`config.mk`:
```
export PLATFORM = asap7
export DESIGN_NAME = hazard_stall_ctrl
export DESIGN_NICKNAME = d
export VERILOG_FILES = /design/src/rtl/hazard_stall_ctrl_pkg.sv /design/src/rtl/hazard_stall_ctrl_load_use_detect.sv /design/src/rtl/hazard_stall_ctrl.sv
export SDC_FILE = /design/constraint.sdc
export NUM_CORES = 1
export LEC_CHECK = 0
export ABC_AREA = 1
export BUFFER_PORTS_ARGS = -buffer_cell BUFx2_ASAP7_75t_R
export CORE_MARGIN = 1
export CORE_UTILIZATION = 40
export CORNER = TC
export CTS_CLUSTER_DIAMETER = 50
export DETAILED_ROUTE_END_ITERATION = 7
export PLACE_DENSITY_LB_ADDON = 0.2
export SLEW_MARGIN = 10
export SYNTH_ARGS = -nofsm -noshare
export SYNTH_HDL_FRONTEND = slang
export SYNTH_SLANG_ARGS = --single-unit
```
`constraint.sdc`:
```
# times in ps, capacitances in fF
create_clock -name clk -period 370 [get_ports clk]
set_input_delay 18.5 -clock clk [delete_from_list [all_inputs] [get_ports clk]]
set_output_delay 18.5 -clock clk [all_outputs]
set_load 3 [all_outputs]
```
`src/rtl/hazard_stall_ctrl_pkg.sv`:
```
// Shared opcode constants and miss-tracking FSM encodings for the hazard/stall controller.
package hazard_stall_ctrl_pkg;

  localparam logic [6:0] OPC_LOAD      = 7'b0000011;
  localparam logic [6:0] OPC_STORE     = 7'b0100011;
  localparam logic [6:0] OPC_BRANCH    = 7'b1100011;
  localparam logic [6:0] OPC_LUI       = 7'b0110111;
  localparam logic [6:0] OPC_AUIPC     = 7'b0010111;
  localparam logic [6:0] OPC_JAL       = 7'b1101111;
  localparam logic [6:0] OPC_JALR      = 7'b1100111;
  localparam logic [6:0] OPC_ARI_RTYPE = 7'b0110011;

  typedef enum logic [1:0] {
    ST_RUN   = 2'd0,
    ST_IMISS = 2'd1,
    ST_DMISS = 2'd2,
    ST_BOTH  = 2'd3
  } state_e;

  function automatic logic [6:0] opc_of(input logic [31:0] inst);
    return inst[6:0];
  endfunction

  function automatic logic [4:0] rd_of(input logic [31:0] inst);
    return inst[11:7];
  endfunction

  function automatic logic [4:0] rs1_of(input logic [31:0] inst);
    return inst[19:15];
  endfunction

  function automatic logic [4:0] rs2_of(input logic [31:0] inst);
    return inst[24:20];
  endfunction

endpackage

```
`src/rtl/hazard_stall_ctrl_load_use_detect.sv`:
```
// Combinational load-use hazard check between the load in execute and the consumer in decode.
module load_use_detect
  import hazard_stall_ctrl_pkg::*;
(
  input  logic [31:0] id_inst,
  input  logic [31:0] ex_inst,
  output logic        hazard
);

  logic [6:0] id_opc;
  logic [4:0] ex_rd;
  logic       reads_rs1;
  logic       reads_rs2;

  always_comb begin
    id_opc    = opc_of(id_inst);
    ex_rd     = rd_of(ex_inst);
    // Only fields the decode instruction actually reads may create a dependency.
    reads_rs1 = !(id_opc inside {OPC_LUI, OPC_AUIPC, OPC_JAL});
    reads_rs2 = id_opc inside {OPC_ARI_RTYPE, OPC_STORE, OPC_BRANCH};
    hazard    = (opc_of(ex_inst) == OPC_LOAD) && (ex_rd != 5'd0) &&
                ((reads_rs1 && (rs1_of(id_inst) == ex_rd)) ||
                 (reads_rs2 && (rs2_of(id_inst) == ex_rd)));
  end

endmodule

```
`src/rtl/hazard_stall_ctrl.sv`:
```
// Pipeline stall/bubble/flush controller: cache-miss tracking FSM, deferred redirect flush,
// stall-cycle counter and sticky miss-timeout flag.
//
// state    | meaning
// ST_RUN   | no fill outstanding, pipeline advances
// ST_IMISS | icache fill outstanding
// ST_DMISS | dcache fill outstanding
// ST_BOTH  | both fills outstanding
module hazard_stall_ctrl
  import hazard_stall_ctrl_pkg::*;
#(
  parameter int CNT_W   = 32,
  parameter int TIMEOUT = 1024,
  parameter int TO_W    = 11
) (
  input  logic             clk,
  input  logic             rst_n,
  input  logic             icache_miss,
  input  logic             icache_fill,
  input  logic             dcache_miss,
  input  logic             dcache_fill,
  input  logic [31:0]      id_inst,
  input  logic [31:0]      ex_inst,
  input  logic             ex_redirect,
  output logic             stall,
  output logic             bubble,
  output logic             flush,
  output logic [CNT_W-1:0] stall_count,
  output logic             miss_timeout
);

  localparam logic [TO_W-1:0] TO_LIM = TO_W'(TIMEOUT);

  state_e           state_q, state_d;
  logic             flush_pend_q, flush_pend_d;
  logic [CNT_W-1:0] stall_count_q, stall_count_d;
  logic [TO_W-1:0]  to_cnt_q, to_cnt_d;
  logic             miss_timeout_q, miss_timeout_d;

  logic hazard;
  logic run;
  logic i_out, d_out, i_nxt, d_nxt;

  load_use_detect u_load_use_detect (
    .id_inst (id_inst),
    .ex_inst (ex_inst),
    .hazard  (hazard)
  );

  always_comb begin
    i_out = (state_q == ST_IMISS) || (state_q == ST_BOTH);
    d_out = (state_q == ST_DMISS) || (state_q == ST_BOTH);
    // Fills only retire an outstanding miss; repeat misses on an outstanding cache are ignored.
    i_nxt = i_out ? !icache_fill : icache_miss;
    d_nxt = d_out ? !dcache_fill : dcache_miss;
    case ({i_nxt, d_nxt})
      2'b10:   state_d = ST_IMISS;
      2'b01:   state_d = ST_DMISS;
      2'b11:   state_d = ST_BOTH;
      default: state_d = ST_RUN;
    endcase

    run    = (state_q == ST_RUN);
    stall  = !run;
    flush  = run && (ex_redirect || flush_pend_q);
    bubble = run && hazard && !flush;

    flush_pend_d = !run && (flush_pend_q || ex_redirect);

    stall_count_d = stall_count_q;
    if (stall && (stall_count_q != '1)) stall_count_d = stall_count_q + CNT_W'(1);

    if (run)                    to_cnt_d = '0;
    else if (to_cnt_q == TO_LIM) to_cnt_d = to_cnt_q;
    else                        to_cnt_d = to_cnt_q + TO_W'(1);

    miss_timeout_d = miss_timeout_q || (to_cnt_d == TO_LIM);
  end

  always_ff @(posedge clk or negedge rst_n) begin
    if (!rst_n) begin
      state_q        <= ST_RUN;
      flush_pend_q   <= 1'b0;
      stall_count_q  <= '0;
      to_cnt_q       <= '0;
      miss_timeout_q <= 1'b0;
    end else begin
      state_q        <= state_d;
      flush_pend_q   <= flush_pend_d;
      stall_count_q  <= stall_count_d;
      to_cnt_q       <= to_cnt_d;
      miss_timeout_q <= miss_timeout_d;
    end
  end

  assign stall_count  = stall_count_q;
  assign miss_timeout = miss_timeout_q;

endmodule

```
# [Word level (Yosys, flattened, before mapping)]
# Index checks and enable logic that the tools add are counted.
[word_totals] ff_bits=47 inputBits=71 out_inout_bits=36
[classes] add_sub_neg=2 eq_ne=18 n_mux=5 n_reduce_logical=23
[op_table] op="adder 32 x 1 -> 32 bit (second input constant)" n=1
[op_table] op="inequality test 32 bit (second input constant)" n=1
[op_table] op="equality test 11 bit (second input constant)" n=2
[op_table] op="2-to-1 mux 11 bit" n=2
[op_table] op="equality test 7 x 6 -> 1 bit (second input constant)" n=3
[op_table] op="equality test 7 bit (second input constant)" n=2
[op_table] op="adder 11 x 1 -> 11 bit (second input constant)" n=1
[op_table] op="equality test 5 bit" n=2
[op_table] op="logical AND 1 bit" n=9
[op_table] op="equality test 2 bit (second input constant)" n=4
[op_table] op="equality test 7 x 2 -> 1 bit (second input constant)" n=1
[op_table] op="equality test 7 x 5 -> 1 bit (second input constant)" n=1
[op_table] op="case mux 2 bit (3 select lines)" n=1
[op_table] op="nonzero test 3 bit" n=2
[op_table] op="zero test 1 bit" n=5
[op_table] op="logical OR 1 bit" n=5
[op_table] op="nonzero test 5 bit" n=1
[op_table] op="equality test 2 x 1 -> 1 bit (second input constant)" n=2
[op_table] op="zero test 2 bit" n=1
[op_table] op="2-to-1 mux 1 bit" n=2

# [Depth between registers and ports, before layout]
# Gate-level depths: netlist (run 1).
[logic_depth] word_depth=8 ltp_mapped=10 ltp_nobuf=10

# [Hierarchy]
# Synthesis (run 1) repeated with hierarchy kept, for this count alone.
[unflattened] hier_cells=337 area_unflattened_um2=46.423
[modules_own_cells] module="hazard_stall_ctrl" instances=1 cells_each=291 area_each_um2=41.407 seq_area_each_um2=17.817
[modules_own_cells] module="load_use_detect" instances=1 cells_each=46 area_each_um2=5.016 seq_area_each_um2=0.000

# [Least setup slack after synthesis (run 1)]
# No wires, ideal clock.
[synth_timing] kind="register -> register" from="register stall_count_q[1], in the netlist stall_count[1]" to="register stall_count_q[27], in the netlist stall_count[27]" setup_ps=18.9 arrival_time_ps=292.4 path_slack_ps=58.7 path_stages_with_launch=10 period_less_slack_ps=311.3 path_cell_list="DFFASRHQNx1 -> NOR2x2 -> NAND2x2 -> NOR2x2 -> NAND2x2 -> NOR3x2 -> NAND2x2 -> BUFx3 -> NAND2x1 -> XOR2x2"
[synth_between] elab_chain_cells=2 elab_cells_between_ends=3 classes_between="1 x add/sub; 1 x eq/ne; 1 x reduce/logical"
[synth_lines] item="start: declaration" line_no="hazard_stall_ctrl.sv:36" rtl="logic [CNT_W-1:0] stall_count_q, stall_count_d;"
[synth_lines] item="start signal: assignment" line_no="hazard_stall_ctrl.sv:90" rtl="stall_count_q <= stall_count_d;"
[synth_lines] item="parallel branches: the longest is 2 deep, another holds adder 32 x 1 -> 32 bit"
# Several ways; the timed one is not identified.
# A chain may end at the register's enable or synchronous reset.

# [Worst setup path after layout (run 1)]
[layout_timing] from="register stall_count_q[1], in the netlist stall_count[1]" to="register stall_count_q[25], in the netlist stall_count[25]"
# Same word-level chain as after synthesis.

==> impl_results.md, run 1 <==
- Outcome: complete, but fails checks
- Failing checks: hold timing
- Number of global-route vias before repair: 3312
- DR DRC count: 0
- Root buffer cell: BUFx4
- GR Util All Layers: 6.643%
- I/O pins: 107
- Fin util: 49.31%
- Critical Path Sink Type: flop
- Critical path type: reg2reg
- Die ar.: 173.3 µm²
- Fraction of layout cells with a size suffix above 1: 31.24%
- Final GP Congestion: 0.5149
- Vias/cell: 5.765
- Crit share post-route: 92.03%
- Hold slack: -2.889 ps
- Clk Latency, worst-skew pair: 60 ps
- Antenna-violating nets left: 0
- Static Leak: 44.65 nW
- Port Buffer Count: 71
- Worst Path Required: 423 ps
- Syn avg cell area: 0.1329 µm²
- Post-CTS setup buffers: 0
- Ys flop type: DFFASRHQNx1
- Most frequent cells in the layout: 81 x BUFx2, 59 x INVx1, 55 x NAND2x1, 49 x NOR2x1
- Final nets: 579
- Maximum VDD drop: 4997 µV
- Drt wl/cell: 1.531 µm
- Fin Setup TNS: 0 ps
- N_diodes: 0
- Most common cell after layout, fill and taps aside: BUFx2
- CTS Sinks: 47
- R2r setup slk: 30 ps
- HPWL after detailed placement: 714.7 µm
- Slew Viols, Final: 0
- Startpoint types: flop
- Drt pass-1 iters: 3
- Worst-case clock skew: 3.953 ps
- Routed WL: 905 µm
- Fmax: 2937 MHz
- Cell area after synthesis: 49.85 µm²
- Total grt overflow: 0
- Synth cell types: 32
- Initial detailed-routing violation count: 63
- Post-synthesis xor/xnor area fraction: 8.716%
- Post-synthesis compound-gate area fraction: 11.03%
- Core ar.: 123.1 µm²
- CP Max Fanout: 18
- Die height: 13.16 µm
- Initial Util: 40.48%
- Post-synthesis simple-gate area fraction: 37.09%
- CTS HTree Levels: 2
- Fraction of registers with async set/reset: 100.0%
- Relative slew slack: 33.18%
- Synth warn: 1
- Largest net degree at the start of global routing: 48
- Post-synthesis sequential area ratio: 35.74%
- Period minus WS final: 340.5 ps
- Cell count after synthesis: 375
- Final setup fails: 0
- Die span in x: 13.16 µm
- FF+latch count, synth: 47
- Hold Path Class: in2async
- Final hold violation count: 6
- Power Density: 6598 nW/µm²
- Largest family of logic cells by synthesized area: simple AND/OR/NAND/NOR gates
- Post-synthesis adder-cell area fraction: 0%
- Critical Path AT: 393 ps
- CTS clock-pin slew for the worst setup and hold paths: 27 ps
- TritonCTS clock tree: built
- Slew @ Worst Pin: 213.8 ps
- Global-route wire length before repair: 1.505 mm
- Total number of vias: 3407
- FP Rows: 41
- Max_cap viols: 0
- Clk buf depth: 2
- Unrepaired setup endpoints after global routing: no
- Total CTS buffers: 5
- Synth-to-Final Area Change: 21.82%
- Power Total: 0.4007 mW
metal layers:
| layer | GRT usage [%] | wire (µm) |
|---|---|---|
| M4 | 2.839 | 69 |
| M7 | 0 | 0 |
| M5 | 2.638 | 45 |
| M3 | 12.81 | 436 |
| M6 | 0 | 0 |
| M2 | 14.47 | 353 |
worst max-delay path: stages, from the launching register on:
cell	delay (ps)
DFFASRHQNx1	81
NOR2x2	33
NAND2x2	25
NOR2x2	17
NAND2x2	20
NOR3x2	19
NAND2x2	34
NAND2x2	50
NAND2x1	30
OAI21x1	15
path summary, 6_finish.rpt:
check                          startpoint               to  cells past startpoint
max                        stall_count[1]  stall_count[25]                      9
min                                 rst_n  stall_count[25]                      1
max reg2reg                stall_count[1]  stall_count[25]                      9
min reg2reg                  miss_timeout     miss_timeout                      1
max in group asynchronous           rst_n   stall_count[7]                      1
min in group clk              ex_redirect     flush_pend_q                      4
Yosys cell counts (2+ instances only):
cell         instances  area, µm²
NAND2x2              8      1.166
AOI21x1             13      1.516
NOR3x1               6     0.9623
AO21x1               9     0.7873
DFFASRHQNx1         47      17.82
INVx2                6     0.3499
NAND2x1             55      4.811
AOI22x1              2     0.2916
OR3x1                3     0.2624
XNOR2x2              7      1.123
AND5x1               2     0.2333
NOR2x2               6     0.8748
NOR2x1              49      4.287
OA21x2               3     0.3062
OAI21x1             21      2.449
BUFx2                2     0.1458
XOR2x2              19      3.047
AND2x2              12      1.050
AND3x1              17      1.487
AND4x1               3     0.3062
INVx1               59      2.581
BUFx3                2     0.1750
NAND3x1             14      2.245
INVx3                2     0.1458
where the power goes:
part / switching (mW) / internal, mW
Clock: 0.0508 / 0.0295
Sequential: 0.0275 / 0.128
Combinational: 0.0951 / 0.0704
Total: 0.173 / 0.227
area by class of cell:
cell class	count	area [µm²]
Multi-Input combinational cell	255	28.33
Fill cell	695	62.42
Clock buffer	6	0.5832
Timing Repair Buffer	85	6.328
Inverter	67	3.076
Sequential cell	47	17.82
Tap cell	82	2.391
Clock inverter	2	0.1458
Tie cell	47	2.056
registers in the layout (all words and copies together), names as in the netlist:
signal        count
state_q           2
to_cnt_q         11
miss_timeout      1
stall_count      32
flush_pend_q      1
timing repair:
| item | 4_1_cts | 5_1_grt |
|---|---|---|
| hold buffers | 9 | 0 |
| hold endpoints to repair | 3 | 0 |
| gates resized for setup | 0 | 0 |
cell families after synthesis:
| logic type | after synthesis |
|---|---|
| compound gates | 49 |
| xor+xnor | 27 |
| buf+inv | 72 |
| flops | 47 |
| other cells | 1 |
| simple gates | 179 |
metrics by stage:
| stage | setup slack [ps] | cell area, µm² | instances | hold slack (ps) |
|---|---|---|---|---|
| global placement | 37.60 | 59.34 | 574 | 43.10 |
| floorplan | 58.73 | 51.86 | 421 | -2.663 |
| finish | 29.50 | 60.73 | 591 | -2.889 |
| detailed placement | 34.37 | 59.34 | 574 | 43.28 |
| global route | 9.249 | 60.73 | 591 | 1.675 |
| CTS | 28.59 | 60.73 | 591 | 0.1222 |
No activity file was read; power rests on OpenSTA's default activity.
==> inputs of run 2 (changes only) <==
--- a/config.mk
+++ b/config.mk
@@ -16,4 +16,6 @@
 export SLEW_MARGIN = 10
 export SYNTH_ARGS = -nofsm -noshare
 export SYNTH_HDL_FRONTEND = slang
+export SYNTH_HIERARCHICAL = 1
+export SYNTH_MINIMUM_KEEP_SIZE = 0
 export SYNTH_SLANG_ARGS = --single-unit
==> run 2 against run 1 <==
The run now ends clean. Worst setup slack gained 1.1 ps. Power shrank 5.0%. Register-to-register slack is essentially flat. Wire length shrank 11%. Non-clock buffer count grew 1. Critical path type unchanged. Highest routed layer unchanged.
==> impl_results.md, run 2 <==
- Clk Latency, worst-skew pair: 59 ps (was 60 ps)
- CTS Sinks: 47 (unchanged)
- Final nets: 543 (was 579)
- Total number of vias: 3114 (was 3407)
- Global-route wire length before repair: 1.341 mm (was 1.505 mm)
- Post-CTS Resized: 0 (unchanged)
- Synth warn: 33 (was 1)
- Core ar.: 113.2 µm² (was 123.1 µm²)
- Critical R2R Launch: stall_count[1] (unchanged)
- Number of global-route vias before repair: 3111 (was 3312)
- Outcome: finished, final reports clean (was complete, but fails checks)
- Syn avg cell area: 0.1378 µm² (was 0.1329 µm²)
- Synth cell types: 30 (was 32)
- Combinational fraction of design power: 40.3% (was 41.3%)
- Final setup fails: 0 (unchanged)
- Clock Power Share: 22.0% (was 20.0%)
- Relative slew slack: 34.19% (was 33.18%)
- Final std cells w/o fill: 551 (was 591)
- Cell count after synthesis: 337 (was 375)
- Post-CTS setup buffers: 0 (unchanged)
- Share of the synthesized area in the top cell type: 38.38% (was 35.74%)
- FP Rows: 39 (was 41)
- Unrepaired setup endpoints after global routing: no (unchanged)
- Final hold violation count: 0 (was 6)
- Clk buf depth: 2 (unchanged)
- Fill cells: 618 (was 695)
- Total grt overflow: 0 (unchanged)
- Drt wl/cell: 1.459 µm (was 1.531 µm)
- R2r setup slk: 31 ps (was 30 ps)
- Slew Viols, Final: 0 (unchanged)
- Die ar.: 163.1 µm² (was 173.3 µm²)
- Most common cell after layout, fill and taps aside: BUFx2 (unchanged)
- CTS clock-pin slew for the worst setup and hold paths: 30 ps (was 27 ps)
- Hold-fix buffers, CTS: 11 (was 9)
- Root buffer cell: BUFx4 (unchanged)
- Reg2reg end: stall_count[3] (was stall_count[25])
- Maximum VDD drop: 2961 µV (was 4997 µV)
- Max reg flops: 32 (unchanged)
- Cell area after synthesis: 46.42 µm² (was 49.85 µm²)
- Sequential Power Share: 37.8% (was 38.7%)
- Most common cell in the netlist: NOR2x1 (was INVx1)
- Power Density: 6595 nW/µm² (was 6598 nW/µm²)
- Slew @ Worst Pin: 210.6 ps (was 213.8 ps)
- Largest net degree at the start of global routing: 48 (unchanged)
- Total net switching power: 0.1629 mW (was 0.1733 mW)
- Worst-case clock skew: 4.628 ps (was 3.953 ps)
- FF+latch count, synth: 47 (unchanged)
- N_diodes: 0 (unchanged)
- Routed WL: 804 µm (was 905 µm)
- Total CTS buffers: 5 (unchanged)
- Crit share post-route: 91.72% (was 92.03%)
- Critical Path Sink Type: flop (unchanged)
- Cells after DPL: 532 (was 574)
- Sw Ratio: 42.81% (was 43.24%)
- Most frequent cells after synthesis: 55 x NOR2x1, 47 x DFFASRHQNx1, 45 x INVx1 (was 59 x INVx1, 55 x NAND2x1, 49 x NOR2x1)
- Port Buffer Count: 71 (unchanged)
- Ys flop type: DFFASRHQNx1 (unchanged)
- Critical path type: reg2reg (unchanged)
- I/O pins: 107 (unchanged)
- Die height: 12.77 µm (was 13.16 µm)
- Fin Setup TNS: 0 ps (unchanged)
- Initial detailed-routing violation count: 41 (was 63)
- Max_cap viols: 0 (unchanged)
- Startpoint types: flop (unchanged)
- Fraction of layout cells with a size suffix above 1: 33.62% (was 31.24%)
- DR DRC count: 0 (unchanged)
- Largest area contributor in the synthesized netlist: DFFASRHQNx1 (unchanged)
- Initial Util: 41.03% (was 40.48%)
- Depth of the most critical reg-to-reg path: 9 (unchanged)
- Fraction of registers with async set/reset: 100.0% (unchanged)
- Post-synthesis sequential area ratio: 38.38% (was 35.74%)
- Antenna-violating nets left: 0 (unchanged)
- Critical Path AT: 381 ps (was 393 ps)
- Die span in x: 12.77 µm (was 13.16 µm)
- TritonCTS clock tree: built (unchanged)
- Most frequent cells in the layout: 82 x BUFx2, 55 x NOR2x1, 47 x DFFASRHQNx1, 47 x TIEHIx1, 45 x INVx1 (was 81 x BUFx2, 59 x INVx1, 55 x NAND2x1, 49 x NOR2x1)
- GR Util All Layers: 6.169% (was 6.643%)
- P_int: 0.2176 mW (was 0.2274 mW)
- CP Max Fanout: 23 (was 18)
- Final GP Congestion: 0.5219 (was 0.5149)
- HPWL after detailed placement: 641.7 µm (was 714.7 µm)
- Period minus WS final: 339.4 ps (was 340.5 ps)
- CTS HTree Levels: 2 (unchanged)
- Fmax: 2947 MHz (was 2937 MHz)
- Static Leak: 41.20 nW (was 44.65 nW)
- Synth-to-Final Area Change: 24.31% (was 21.82%)
- Vias/cell: 5.652 (was 5.765)
- Worst Path Required: 412 ps (was 423 ps)
- Drt pass-1 iters: 4 (was 3)
- Hold Path Class: in2async (unchanged)
- Top cells by area, synth: DFFASRHQNx1 38%, XOR2x2 11%, NOR2x1 10% (was DFFASRHQNx1 36%, NAND2x1 9.7%, NOR2x1 8.6%)
## run 2: worst max-delay path by stage
stage | from | endpoint | slack [ps] | cells after the start
after floorplan | stall_count[7] | stall_count[6] | 41 | 9
final | stall_count[1] | stall_count[3] | 31 | 9
after detailed placement | stall_count[7] | stall_count[3] | 37 | 9
after CTS | stall_count[1] | stall_count[3] | 32 | 9
after global routing | stall_count[1] | stall_count[3] | 20 | 9
after global placement | stall_count[7] | stall_count[3] | 38 | 9
## run 2: cell families after synthesis
kind of cell | count (synthesis) | share of synthesized area (%)
xor gates and xnor gates | 35 | 12.19
and+or+nand+nor | 165 | 35.52
other | 1 | 0.09422
AOI/OAI and AO/OA | 36 | 8.260
buffers and inverters | 53 | 5.559
DFF | 47 | 38.38
## run 2: through the flow
step	instance area (µm²)	total power, mW	hold slack (ps)	utilization (%)	setup WS [ps]
2_1_floorplan	48.43	0.2641	-2.663	-	40.67
3_3_place_gp	55.91	0.2973	43.80	49.41	38.36
3_5_place_dp	55.91	0.2990	44.43	49.41	37.32
4_1_cts	57.71	0.3838	11.07	51.00	32.22
5_1_grt	57.71	0.3962	9.495	51.00	20.10
6_report	57.71	0.3806	10.85	51.00	30.64
## run 2: critical path, stage by stage, from the launching register on
cell and delay [ps]:
DFFASRHQNx1 81, NOR2x2 29, NAND3x2 23, NOR2x2 23
NAND3x1 25, NOR2x1 19, AOI21x1 24, BUFx6f 35
NAND2x1 18, XOR2x2 35
## run 2: power by group through the flow
stage	Combinational [mW]	Sequential (mW)	Clock [mW]
finish	0.153	0.144	0.0836
global route	0.161	0.145	0.0896
CTS	0.154	0.144	0.0852
detailed placement	0.152	0.147	0
global placement	0.150	0.147	0
floorplan	0.119	0.145	0
## run 2: metal layers
metal / global-route usage, % / wire, µm
M3: 12.19 / 384
M4: 2.210 / 54
M6: 0 / 0
M5: 2.508 / 50
M2: 13.42 / 315
M7: 0 / 0
## run 2: layout make-up
| cell class | count | area (µm²) | share of cell area (%) |
|---|---|---|---|
| multi-input cells | 236 | 25.98 | 45.02 |
| flip-flops and latches | 47 | 17.82 | 30.87 |
| repair buffers | 86 | 6.386 | 11.07 |
| well taps | 78 | 2.274 | 3.941 |
| inverters | 49 | 2.202 | 3.815 |
| tie cells | 47 | 2.056 | 3.562 |
| clock buffers | 5 | 0.5103 | 0.8843 |
| clock inverters | 3 | 0.4811 | 0.8338 |
==> inputs of run 3 (changes only) <==
--- a/config.mk
+++ b/config.mk
@@ -5,7 +5,7 @@
 export SDC_FILE = /design/constraint.sdc
 export NUM_CORES = 1
 export LEC_CHECK = 0
-export ABC_AREA = 1
+export ABC_AREA = 0
 export BUFFER_PORTS_ARGS = -buffer_cell BUFx2_ASAP7_75t_R
 export CORE_MARGIN = 1
 export CORE_UTILIZATION = 40
==> run 3 against run 2 <==
The run now ends with hold timing unresolved. Cell count shrank 14%. Wire length shrank 11%. Clock power down 18%. Cell area shrank 13%. Flip-flop and latch count stayed put. Fmax decreased by 1.3%. Die area shrank 12%. Core utilization increased by 1.5 points. Worst hold slack got worse by 13 ps. Global-route usage increased by 0.47 points. Clock-buffer cell count grew 1. Sequential power up 6%.
==> impl_results.md, run 3 <==
- Clk Latency, worst-skew pair: 58 ps (was 59 ps)
- Number of global-route vias before repair: 2753 (was 3111)
- Port Buffer Count: 71 (unchanged)
- Worst Path Buf+Inv: 0 (was 1)
- Post-synthesis xor/xnor area fraction: 15.02% (was 12.19%)
- P_int: 0.2117 mW (was 0.2176 mW)
- Root buffer cell: BUFx2 (was BUFx4)
- Hold Path Class: in2async (unchanged)
- Routed wl M4: 87 µm (was 54 µm)
- Relative slew slack: 34.59% (was 34.19%)
- Largest net degree at the start of global routing: 48 (unchanged)
- Dpl cell area: 49.15 µm² (was 55.91 µm²)
- Crit-path slowest cell: DFFASRHQNx1 (unchanged)
- N_diodes: 0 (unchanged)
- Final hold violation count: 7 (was 0)
- Critical Path Sink Type: flop (unchanged)
- Hold-fix buffers, CTS: 10 (was 11)
- Clk buf depth: 2 (unchanged)
- Fraction of layout cells with a size suffix above 1: 36.57% (was 33.62%)
- Largest family of logic cells by synthesized area: simple AND/OR/NAND/NOR gates (unchanged)
- Critical path type: reg2reg (unchanged)
- Die height: 11.95 µm (was 12.77 µm)
- Synth-to-Final Area Change: 27.43% (was 24.31%)
- Die ar.: 142.8 µm² (was 163.1 µm²)
- Total net switching power: 0.1474 mW (was 0.1629 mW)
- Max incr delay on CP: 82 ps (was 81 ps)
- Combinational fraction of design power: 38.3% (was 40.3%)
- Fin Setup TNS: 0 ps (unchanged)
- Worst path cell trace: OR5x1 -> OR5x1 -> OA31x2 -> AND4x1 -> XNOR2x2 (was NOR2x2 -> NAND3x2 -> NOR2x2 -> NAND3x1 -> NOR2x1 -> AOI21x1 -> BUFx6f -> NAND2x1 -> XOR2x2)
- CP Max Fanout: 25 (was 23)
- Final std cells w/o fill: 474 (was 551)
- Ys flop type: DFFASRHQNx1 (unchanged)
- I/O pins: 107 (unchanged)
- Top cells by area, synth: DFFASRHQNx1 45%, XNOR2x1 5.3%, XOR2x2 5.3% (was DFFASRHQNx1 38%, XOR2x2 11%, NOR2x1 10%)
- Sequential Power Share: 42.7% (was 37.8%)
- HPWL after detailed placement: 562.8 µm (was 641.7 µm)
- Post-synthesis compound-gate area fraction: 8.395% (was 8.260%)
- CTS clock-pin slew for the worst setup and hold paths: 46 ps (was 30 ps)
- Hold slack: -2.616 ps (was 10.85 ps)
- Syn avg cell area: 0.1506 µm² (was 0.1378 µm²)
- Core ar.: 96.05 µm² (was 113.2 µm²)
- DR DRC count: 0 (unchanged)
- Initial detailed-routing violation count: 55 (was 41)
- Routed WL: 719 µm (was 804 µm)
- Sw Ratio: 41.05% (was 42.81%)
- CTS Sinks: 47 (unchanged)
- Most frequent cells in the layout: 87 x BUFx2, 47 x INVx1, 47 x DFFASRHQNx1, 47 x TIEHIx1, 20 x NOR2x1 (was 82 x BUFx2, 55 x NOR2x1, 47 x DFFASRHQNx1, 47 x TIEHIx1, 45 x INVx1)
- Cell area after synthesis: 39.60 µm² (was 46.42 µm²)
- Fin util: 52.53% (was 51.00%)
- Antenna-violating nets left: 0 (unchanged)
- Power Density: 7118 nW/µm² (was 6595 nW/µm²)
- Vias/cell: 5.823 (was 5.652)
- Drt pass-1 iters: 2 (was 4)
- Drt wl/cell: 1.517 µm (was 1.459 µm)
- Post-synthesis simple-gate area fraction: 25.18% (was 35.52%)
- Outcome: complete, but fails checks (was finished, final reports clean)
- Crit share post-route: 92.96% (was 91.72%)
- Max_cap viols: 0 (unchanged)
- TritonCTS clock tree: built (unchanged)
- Post-CTS setup buffers: 0 (unchanged)
- Clock Power Share: 19.0% (was 22.0%)
- Final nets: 472 (was 543)
- Fmax: 2907 MHz (was 2947 MHz)
- Period minus WS final: 344.0 ps (was 339.4 ps)
- Final GP Congestion: 0.5134 (was 0.5219)
- M3 WL post-DR: 336 µm (was 384 µm)
- DP Worst Slack: 31.40 ps (was 37.32 ps)
- Post-route cell area: 50.46 µm² (was 57.71 µm²)
- Startpoint types: flop (unchanged)
- Critical Path AT: 386 ps (was 381 ps)
- Worst-case clock skew: 6.786 ps (was 4.628 ps)
- Cells after DPL: 456 (was 532)
- WL M2: 275 µm (was 315 µm)
- Global-route wire length before repair: 1.244 mm (was 1.341 mm)
- Share of the synthesized area in the top cell type: 44.99% (was 38.38%)
- Total number of vias: 2760 (was 3114)
- Total CTS buffers: 5 (unchanged)
- Fraction of registers with async set/reset: 100.0% (unchanged)
- Max reg flops: 32 (unchanged)
- Cell count after synthesis: 263 (was 337)
- GR Util All Layers: 6.636% (was 6.169%)
- Final setup fails: 0 (unchanged)
- Most common cell after layout, fill and taps aside: BUFx2 (unchanged)
- Unrepaired setup endpoints after global routing: no (unchanged)
- Post-CTS Resized: 0 (unchanged)
- Post-synthesis adder-cell area fraction: 0% (unchanged)
- CTS HTree Levels: 2 (unchanged)
- Final worst slack: 26.05 ps (was 30.64 ps)
- Largest area contributor in the synthesized netlist: DFFASRHQNx1 (unchanged)
- Most frequent cells after synthesis: 47 x DFFASRHQNx1, 47 x INVx1, 20 x NOR2x1 (was 55 x NOR2x1, 47 x DFFASRHQNx1, 45 x INVx1)
- Post-synthesis sequential area ratio: 44.99% (was 38.38%)
- Static Leak: 36.42 nW (was 41.20 nW)
- Slew @ Worst Pin: 209.3 ps (was 210.6 ps)
- FP Rows: 36 (was 39)
- Synth cell types: 31 (was 30)
- Synth warn: 33 (unchanged)
- Die span in x: 11.95 µm (was 12.77 µm)
- CP delay by family, top: simple AND/OR/NAND/NOR gates (unchanged)
- FF+latch count, synth: 47 (unchanged)
- Slew Viols, Final: 0 (unchanged)
- Maximum VDD drop: 2661 µV (was 2961 µV)
- Initial Util: 41.23% (was 41.03%)
- Total grt overflow: 0 (unchanged)
- CP dominant cell by count: OR5x1 (was NOR2x2)
- Failing checks: hold timing
- Worst Path Required: 413 ps (was 412 ps)
-- run 3: cell count changes after synthesis, moves of 7 or more --
cell,previous run,this run
NOR2x1,55,20
AO21x1,13,3
NOR2x2,7,0
OR4x1,0,8
XOR2x2,31,13
XNOR2x2,1,11
NAND3x1,11,3
OR5x1,0,10
XNOR2x1,2,12
NAND2x1,39,9
OAI21x1,10,1
AND3x1,23,15
-- run 3: kinds of logic after synthesis --
family,after synthesis
AO/OA/AOI/OAI,27
XOR/XNOR,36
buffers and inverters,51
flip-flops,47
other,1
AND/OR/NAND/NOR,101
-- run 3: path summary, 6_finish.rpt --
path | startpoint | endpoint | slack [ps] | cells past startpoint
setup / recovery | stall_count[29] | stall_count[9] | 26 | 5
max in group asynchronous | rst_n | stall_count[30] | 331 | 1
setup reg to reg | stall_count[29] | stall_count[9] | 26 | 5
hold / removal | rst_n | stall_count[6] | -3 | 1
hold reg to reg | stall_count[10] | stall_count[10] | 60 | 1
min in group clk | icache_miss | state_q[0] | 10 | 4
-- run 3: through the flow --
step / hold WS (ps) / power (mW)
finish: -2.616 / 0.3592
global route: 1.262 / 0.3748
CTS: 0.08998 / 0.3632
detailed placement: 43.59 / 0.2942
global placement: 43.84 / 0.2929
floorplan: -2.663 / 0.2560
-- run 3: area by class of cell --
type / instances / area [µm²]
multi-input cells: 164 / 19.25
repair buffers: 89 / 6.605
clock buffers: 6 / 0.4374
fillers: 551 / 45.59
well taps: 72 / 2.100
clock inverters: 2 / 0.1458
inverters: 47 / 2.056
flip-flops and latches: 47 / 17.82
tie cells: 47 / 2.056
-- run 3: worst register-to-register path, stage by stage, from the launching register on --
cell	delay (ps)
DFFASRHQNx1	82
OR5x1	52
OR5x1	53
OA31x2	63
AND4x1	48
XNOR2x2	31
-- run 3: routing by layer --
layer | vias to the layer above | part of all wire (%) | global-route usage, %
M1 | 1089 | - | -
M4 | 24 | 12 | 3.796
M3 | 122 | 47 | 12.83
M6 | 0 | 0 | 0
M5 | 0 | 2.8 | 1.608
M2 | 1525 | 38 | 14.51
M7 | - | 0 | 0
-- run 3: power by group through the flow --
stage | Combinational, mW | Sequential, mW | Clock, mW
after floorplan | 0.0992 | 0.157 | 0
after detailed placement | 0.137 | 0.157 | 0
after CTS | 0.139 | 0.153 | 0.0706
final | 0.137 | 0.153 | 0.0684
after global placement | 0.136 | 0.157 | 0
after global routing | 0.146 | 0.155 | 0.0745
